**config.mk**
```make
export PLATFORM = ihp-sg13g2
export DESIGN_NAME = ibus_sync_arb
export DESIGN_NICKNAME = d
export VERILOG_FILES = /design/src/rtl/ibus_sync_arb.sv
export SDC_FILE = /design/constraint.sdc
export NUM_CORES = 1
export LEC_CHECK = 0
export BUFFER_PORTS_ARGS = -buffer_cell sg13g2_buf_2
export CORE_MARGIN = 17
export CORE_UTILIZATION = 52
export CTS_BUF_LIST = sg13g2_buf_16
export DETAILED_ROUTE_END_ITERATION = 10
export PLACE_DENSITY = 0.87
export SYNTH_ARGS = -nofsm -noshare
export SYNTH_HDL_FRONTEND = slang
export SYNTH_SLANG_ARGS = --single-unit
export TNS_END_PERCENT = 100
```
**constraint.sdc**
```tcl
create_clock -name clk_ungated -period 1.58 [get_ports clk_ungated]
set_input_delay 0.079 -clock clk_ungated [delete_from_list [all_inputs] [get_ports clk_ungated]]
set_output_delay 0.079 -clock clk_ungated [all_outputs]
set_load 0.01 [all_outputs]
```
**src/rtl/ibus_sync_arb.sv**
```systemverilog
// ibus_sync_arb: round-robin arbiter of fetch and load/store onto one system-bus port.
// Bus-side outputs change only on sync cycles; bus responses are sampled only when sync=1.
// Optional watchdog abort of a stalled transfer: define IBUS_ARB_TIMEOUT_EN.
module ibus_sync_arb #(
  parameter int unsigned AW     = 32,
  parameter int unsigned DW     = 32,
  parameter int unsigned TO_W   = 8,
  parameter int unsigned TO_LIM = 200
) (
  input  logic          clk_ungated,
  input  logic          rst_a,
  input  logic          sync,
  input  logic          if_req,
  input  logic [AW-1:0] if_addr,
  output logic          if_gnt,
  output logic          if_done,
  input  logic          ls_req,
  input  logic [AW-1:0] ls_addr,
  input  logic          ls_wr,
  input  logic [DW-1:0] ls_wdata,
  output logic          ls_gnt,
  output logic          ls_done,
  output logic [DW-1:0] rdata,
  output logic          xfer_err,
  output logic          bus_req,
  output logic [AW-1:0] bus_addr,
  output logic          bus_wr,
  output logic [DW-1:0] bus_wdata,
  input  logic          bus_ack,
  input  logic [DW-1:0] bus_rdata
);

  typedef enum logic {S_IDLE, S_WAIT} state_e;

  state_e        state_q, state_d;
  logic          last_ls_q, last_ls_d;    // owner of the current/last transfer (1 = LS)
  logic          bus_req_q, bus_req_d;
  logic [AW-1:0] bus_addr_q, bus_addr_d;
  logic          bus_wr_q, bus_wr_d;
  logic [DW-1:0] bus_wdata_q, bus_wdata_d;
  logic [DW-1:0] rdata_q, rdata_d;
  logic          if_gnt_q, if_gnt_d, ls_gnt_q, ls_gnt_d;
  logic          if_done_q, if_done_d, ls_done_q, ls_done_d;
  logic          win_ls_c;
  logic          finish_c;

`ifdef IBUS_ARB_TIMEOUT_EN
  logic [TO_W-1:0] wdog_q, wdog_d;
  logic            err_q, err_d;
`else
  logic            unused_to_cfg;
  assign unused_to_cfg = (TO_W == 0) ^ (TO_LIM == 0);
`endif

  // Load/store wins if alone, or on a tie when fetch owned the last transfer
  assign win_ls_c = ls_req & (~if_req | ~last_ls_q);

  // Next-state and registered-output logic
  always_comb begin
    state_d     = state_q;
    last_ls_d   = last_ls_q;
    bus_req_d   = bus_req_q;
    bus_addr_d  = bus_addr_q;
    bus_wr_d    = bus_wr_q;
    bus_wdata_d = bus_wdata_q;
    rdata_d     = rdata_q;
    if_gnt_d    = 1'b0;
    ls_gnt_d    = 1'b0;
    if_done_d   = 1'b0;
    ls_done_d   = 1'b0;
    finish_c    = 1'b0;
`ifdef IBUS_ARB_TIMEOUT_EN
    wdog_d      = wdog_q;
    err_d       = 1'b0;
`endif
    case (state_q)
      S_IDLE: begin
        if (sync && (if_req || ls_req)) begin
          state_d   = S_WAIT;
          bus_req_d = 1'b1;
          last_ls_d = win_ls_c;
`ifdef IBUS_ARB_TIMEOUT_EN
          wdog_d    = '0;
`endif
          if (win_ls_c) begin
            bus_addr_d  = ls_addr;
            bus_wr_d    = ls_wr;
            bus_wdata_d = ls_wdata;
            ls_gnt_d    = 1'b1;
          end else begin
            bus_addr_d  = if_addr;
            bus_wr_d    = 1'b0;
            bus_wdata_d = '0;
            if_gnt_d    = 1'b1;
          end
        end
      end
      S_WAIT: begin
        if (sync) begin
          if (bus_ack) begin
            finish_c = 1'b1;
            if (!bus_wr_q) rdata_d = bus_rdata;
          end
`ifdef IBUS_ARB_TIMEOUT_EN
          else if (wdog_q == TO_W'(TO_LIM - 1)) begin
            finish_c = 1'b1;
            err_d    = 1'b1;
          end else begin
            wdog_d = wdog_q + TO_W'(1);
          end
`endif
        end
      end
      default: state_d = S_IDLE;
    endcase
    if (finish_c) begin
      state_d   = S_IDLE;
      bus_req_d = 1'b0;
      if_done_d = ~last_ls_q;
      ls_done_d = last_ls_q;
    end
  end

  // State and output registers
  always_ff @(posedge clk_ungated or negedge rst_a) begin
    if (!rst_a) begin
      state_q     <= S_IDLE;
      last_ls_q   <= 1'b1;
      bus_req_q   <= 1'b0;
      bus_addr_q  <= '0;
      bus_wr_q    <= 1'b0;
      bus_wdata_q <= '0;
      rdata_q     <= '0;
      if_gnt_q    <= 1'b0;
      ls_gnt_q    <= 1'b0;
      if_done_q   <= 1'b0;
      ls_done_q   <= 1'b0;
    end else begin
      state_q     <= state_d;
      last_ls_q   <= last_ls_d;
      bus_req_q   <= bus_req_d;
      bus_addr_q  <= bus_addr_d;
      bus_wr_q    <= bus_wr_d;
      bus_wdata_q <= bus_wdata_d;
      rdata_q     <= rdata_d;
      if_gnt_q    <= if_gnt_d;
      ls_gnt_q    <= ls_gnt_d;
      if_done_q   <= if_done_d;
      ls_done_q   <= ls_done_d;
    end
  end

`ifdef IBUS_ARB_TIMEOUT_EN
  // Watchdog counter and abort flag
  always_ff @(posedge clk_ungated or negedge rst_a) begin
    if (!rst_a) begin
      wdog_q <= '0;
      err_q  <= 1'b0;
    end else begin
      wdog_q <= wdog_d;
      err_q  <= err_d;
    end
  end
  assign xfer_err = err_q;
`else
  assign xfer_err = 1'b0;
`endif

  assign if_gnt    = if_gnt_q;
  assign ls_gnt    = ls_gnt_q;
  assign if_done   = if_done_q;
  assign ls_done   = ls_done_q;
  assign rdata     = rdata_q;
  assign bus_req   = bus_req_q;
  assign bus_addr  = bus_addr_q;
  assign bus_wr    = bus_wr_q;
  assign bus_wdata = bus_wdata_q;

endmodule

```
==> summary by stage <==
Status
The run finished, with violations left. The final reports fail on fanout limit.

Clock network
The post-CTS resize count is 0. The cell at the root of the clock tree is buf_16. The number of clock buffers added by TritonCTS is 17. The clock tree from TritonCTS is built. The clock insertion delay at the later pin of the skew report is 0.22 ns.

The number of H-tree levels is 4. Clock-pin slew was measured on the worst setup and hold paths at 0.03 ns. For this design, the sink count on the clock tree is 104. In this run the post-CTS setup repair buffer count came out at 0.

The buffer depth of the longest clock path is 2. The number of hold buffers added after CTS was 0.

Floorplan
The die outline width is 164 um. The number of core rows is 33. The die extent in y is 164 um. During tapcell insertion the tool placed 0 well taps. The starting density of the core is 54.3%.

238 I/O pins were placed. The die covers 26800 um2. The core footprint is 16100 um2.

Global routing
The global-route usage over all layers is 11.0%. The aggregate global routing overflow is 0. The wire length of the first global-routing pass is 32.9 mm. The via count of the first global-routing pass is 4471.

The initial antenna violation count is 0. Entering global routing, the biggest net connects 17 pins.

Route
The count of nets left with antenna violations once routing finished came out at 0. After detailed routing, the total wire length is 22.5 mm. After detailed routing, the number of vias per cell comes to 5.72. After detailed routing, the number of remaining DRC violations is 0. Detailed routing inserted a total of 4452 vias. The number of DRC markers after the initial detailed-route iteration is 298. The total iterations of the first detailed-routing run is 4. The mean routed wirelength per cell is 28.9 um.

Yosys
The average instance in the mapped netlist occupies 18.0 um2. The number of different library cells used by synthesis comes to 21. Summing every instance area after synthesis gives 8750 um2. In the synthesized netlist, the number of instances is 487. After Yosys synthesis, XOR and XNOR cells account for 0% of the synthesized area. The mux contribution to synthesized area is 6.68%.

The post-synthesis compound-gate area fraction is 10.6%. The combinational family with the most area after synthesis is simple AND/OR/NAND/NOR gates. Summing the areas of all and, or, nand and nor instances in the mapped netlist gives 14.1% of the synthesized area.

The number of nets produced by synthesis is 622. The warning count from the yosys run is 1. Counting flops and latches in the post-synthesis netlist gives 104. The share of synthesized area occupied by flip-flops and latches is 58.2%.

Placement
The half-perimeter wire length after placement is 18.2 mm. The congestion estimate from routability-driven global placement came to 0.567. Input and output buffers added on the ports amount to 236.

Final layout
Of the cells placed in the final design, the portion with a size suffix greater than 1 is 33.0%. The layout overhead on the synthesized area is 35.5%. The antenna cell count is 0. The layout net count is 908.

Timing
The slew at the pin closest to its max-slew limit is 0.298 ns. The max-fanout violation count came to 1. The number of hold violations in the final report is 0. Setup violations remaining at the end of the flow were counted as 0. The worst clock skew is 0.0172 ns. The total negative slack is 0 ns. The remaining max-slew budget at the tightest pin is 88.1%. Setup repair after global routing left no endpoint under its margin. The achievable clock frequency is 0.808 GHz. The portion of the clock cycle consumed by the worst path in the final layout is 78.3%. The number of pins with negative max-slew slack in the final report was 0. The worst path needs 1.24 ns of the cycle, external delays included.

Power
For this design the static power due to leakage is 365 nW. The post-layout total power is 0.00964 W. In this run the power density over the cells is 813 nW/um2.

The net load switching power is 0.00215 W. VDD sags by at most 9.27 mV. The internal power of the cells totals 0.00749 W. In this run switching power makes up 22.3% of total power.

The clock network burns 24.0% of the power. The proportion of power drawn by flip-flops and latches is 54.7%. Per report_power, the combinational group accounts for 21.3% of the total.

Critical path
The worst setup path is captured at a flip-flop. The worst path arrival time is 1.32 ns. Along the worst path, the maximum fanout reaches 7.

The worst setup path is launched from a flip-flop. STA puts the critical path data required time at 1.66 ns. The category of the most critical setup path is reg -> reg.

Job
Max-cap violations in this run came to 0.

Hold path
The class of the worst hold path is in -> reg.
-- per-stage QoR --
stage	area, um2	cells	hold WS (ns)	util (%)	setup slack (ns)
floorplan	8750	487	0.176	-	0.649
global route	11900	779	0.0271	73.6	0.221
detailed placement	11000	754	0.259	68.5	0.345
finish	11900	779	0.0366	73.6	0.343
CTS	11900	779	0.0302	73.6	0.335
global placement	11000	754	0.253	68.5	0.412
-- worst paths after layout --
kind | from | to | slack [ns] | cells past startpoint
worst max-delay path | state_q | bus_wdata[10] | 0.34 | 5
worst min-delay path | ls_wdata[20] | bus_wdata[20] | 0.04 | 3
worst max register to register | state_q | bus_wdata[10] | 0.34 | 5
worst min register to register | last_ls_q | ls_done | 0.28 | 1
max in group asynchronous | rst_a | rdata[30] | 0.99 | 3
min in group asynchronous | rst_a | bus_addr[2] | 0.21 | 2
-- cell usage after synthesis --
cell | number | area [um2]
tielo | 1 | 7.26
nor2_2 | 1 | 10.9
nand3b_1 | 2 | 25.4
mux2_1 | 30 | 544
nand2_1 | 1 | 7.26
buf_8 | 3 | 70.8
buf_4 | 1 | 14.5
or2_1 | 1 | 9.07
nor2b_1 | 1 | 9.07
o21ai_1 | 99 | 898
inv_1 | 99 | 539
dfrbpq_1 | 104 | 5090
nand2b_1 | 1 | 9.07
a21o_1 | 2 | 25.4
buf_2 | 13 | 118
buf_1 | 22 | 160
mux2_2 | 2 | 39.9
and2_1 | 2 | 18.1
nand3_1 | 33 | 299
nor2_1 | 5 | 36.3
or3_1 | 64 | 813
-- power groups by stage --
stage / registers, W / clock network, W / logic [W]
after floorplan: 0.00540 / 0 / 0.000721
after global placement: 0.00526 / 0 / 0.00197
after detailed placement: 0.00529 / 0 / 0.00204
after CTS: 0.00527 / 0.00234 / 0.00206
after global routing: 0.00534 / 0.00244 / 0.00222
final: 0.00527 / 0.00232 / 0.00205
-- logic make-up (layout without fill, tap and decap cells) --
| kind of cell | Yosys count | in the layout |
|---|---|---|
| buffers and inverters | 138 | 430 |
| and+or+nand+nor | 111 | 111 |
| AOI/OAI and AO/OA | 101 | 101 |
| DFF | 104 | 104 |
| other | 1 | 1 |
| muxes | 32 | 32 |
-- worst max-delay path: stages, from the launching register on --
cell      delay (ns)
dfrbpq_1        0.20
nand3b_1        0.26
or2_1           0.25
buf_1           0.14
buf_1           0.15
o21ai_1         0.11
-- routing by layer --
layer / track usage, % / wire length [um]
Metal2: 29.4 / 12200
Metal3: 16.1 / 9530
Metal4: 0 / 789
Metal5: 0 / 0
-- flip-flops by register name (all words and copies together), names as in the netlist --
name       flops
rdata         32
bus_addr      32
ls_done        1
last_ls_q      1
state_q        1
bus_wr         1
ls_gnt         1
if_gnt         1
bus_wdata     32
if_done        1
bus_req        1
-- cells in the final DEF (no fill, tap or decap) --
cell type	instances
nor2_1	5
inv_1	107
buf_1	69
nand2_1	1
o21ai_1	99
nand2b_1	1
mux2_1	30
or2_1	1
and2_1	2
tielo	1
nor2_2	1
nor2b_1	1
nand3b_1	2
mux2_2	2
buf_2	237
buf_16	17
or3_1	64
nand3_1	33
a21o_1	2
dfrbpq_1	104
-- layout make-up --
type / count / area (um2)
Timing Repair Buffer: 306 / 2650
Tie cell: 1 / 7.26
Sequential cell: 104 / 5090
Clock buffer: 17 / 771
Fill cell: 689 / 4250
Clock inverter: 8 / 43.5
Multi-Input combinational cell: 244 / 2750
Inverter: 99 / 539
No activity file was read; power rests on OpenSTA's default activity.
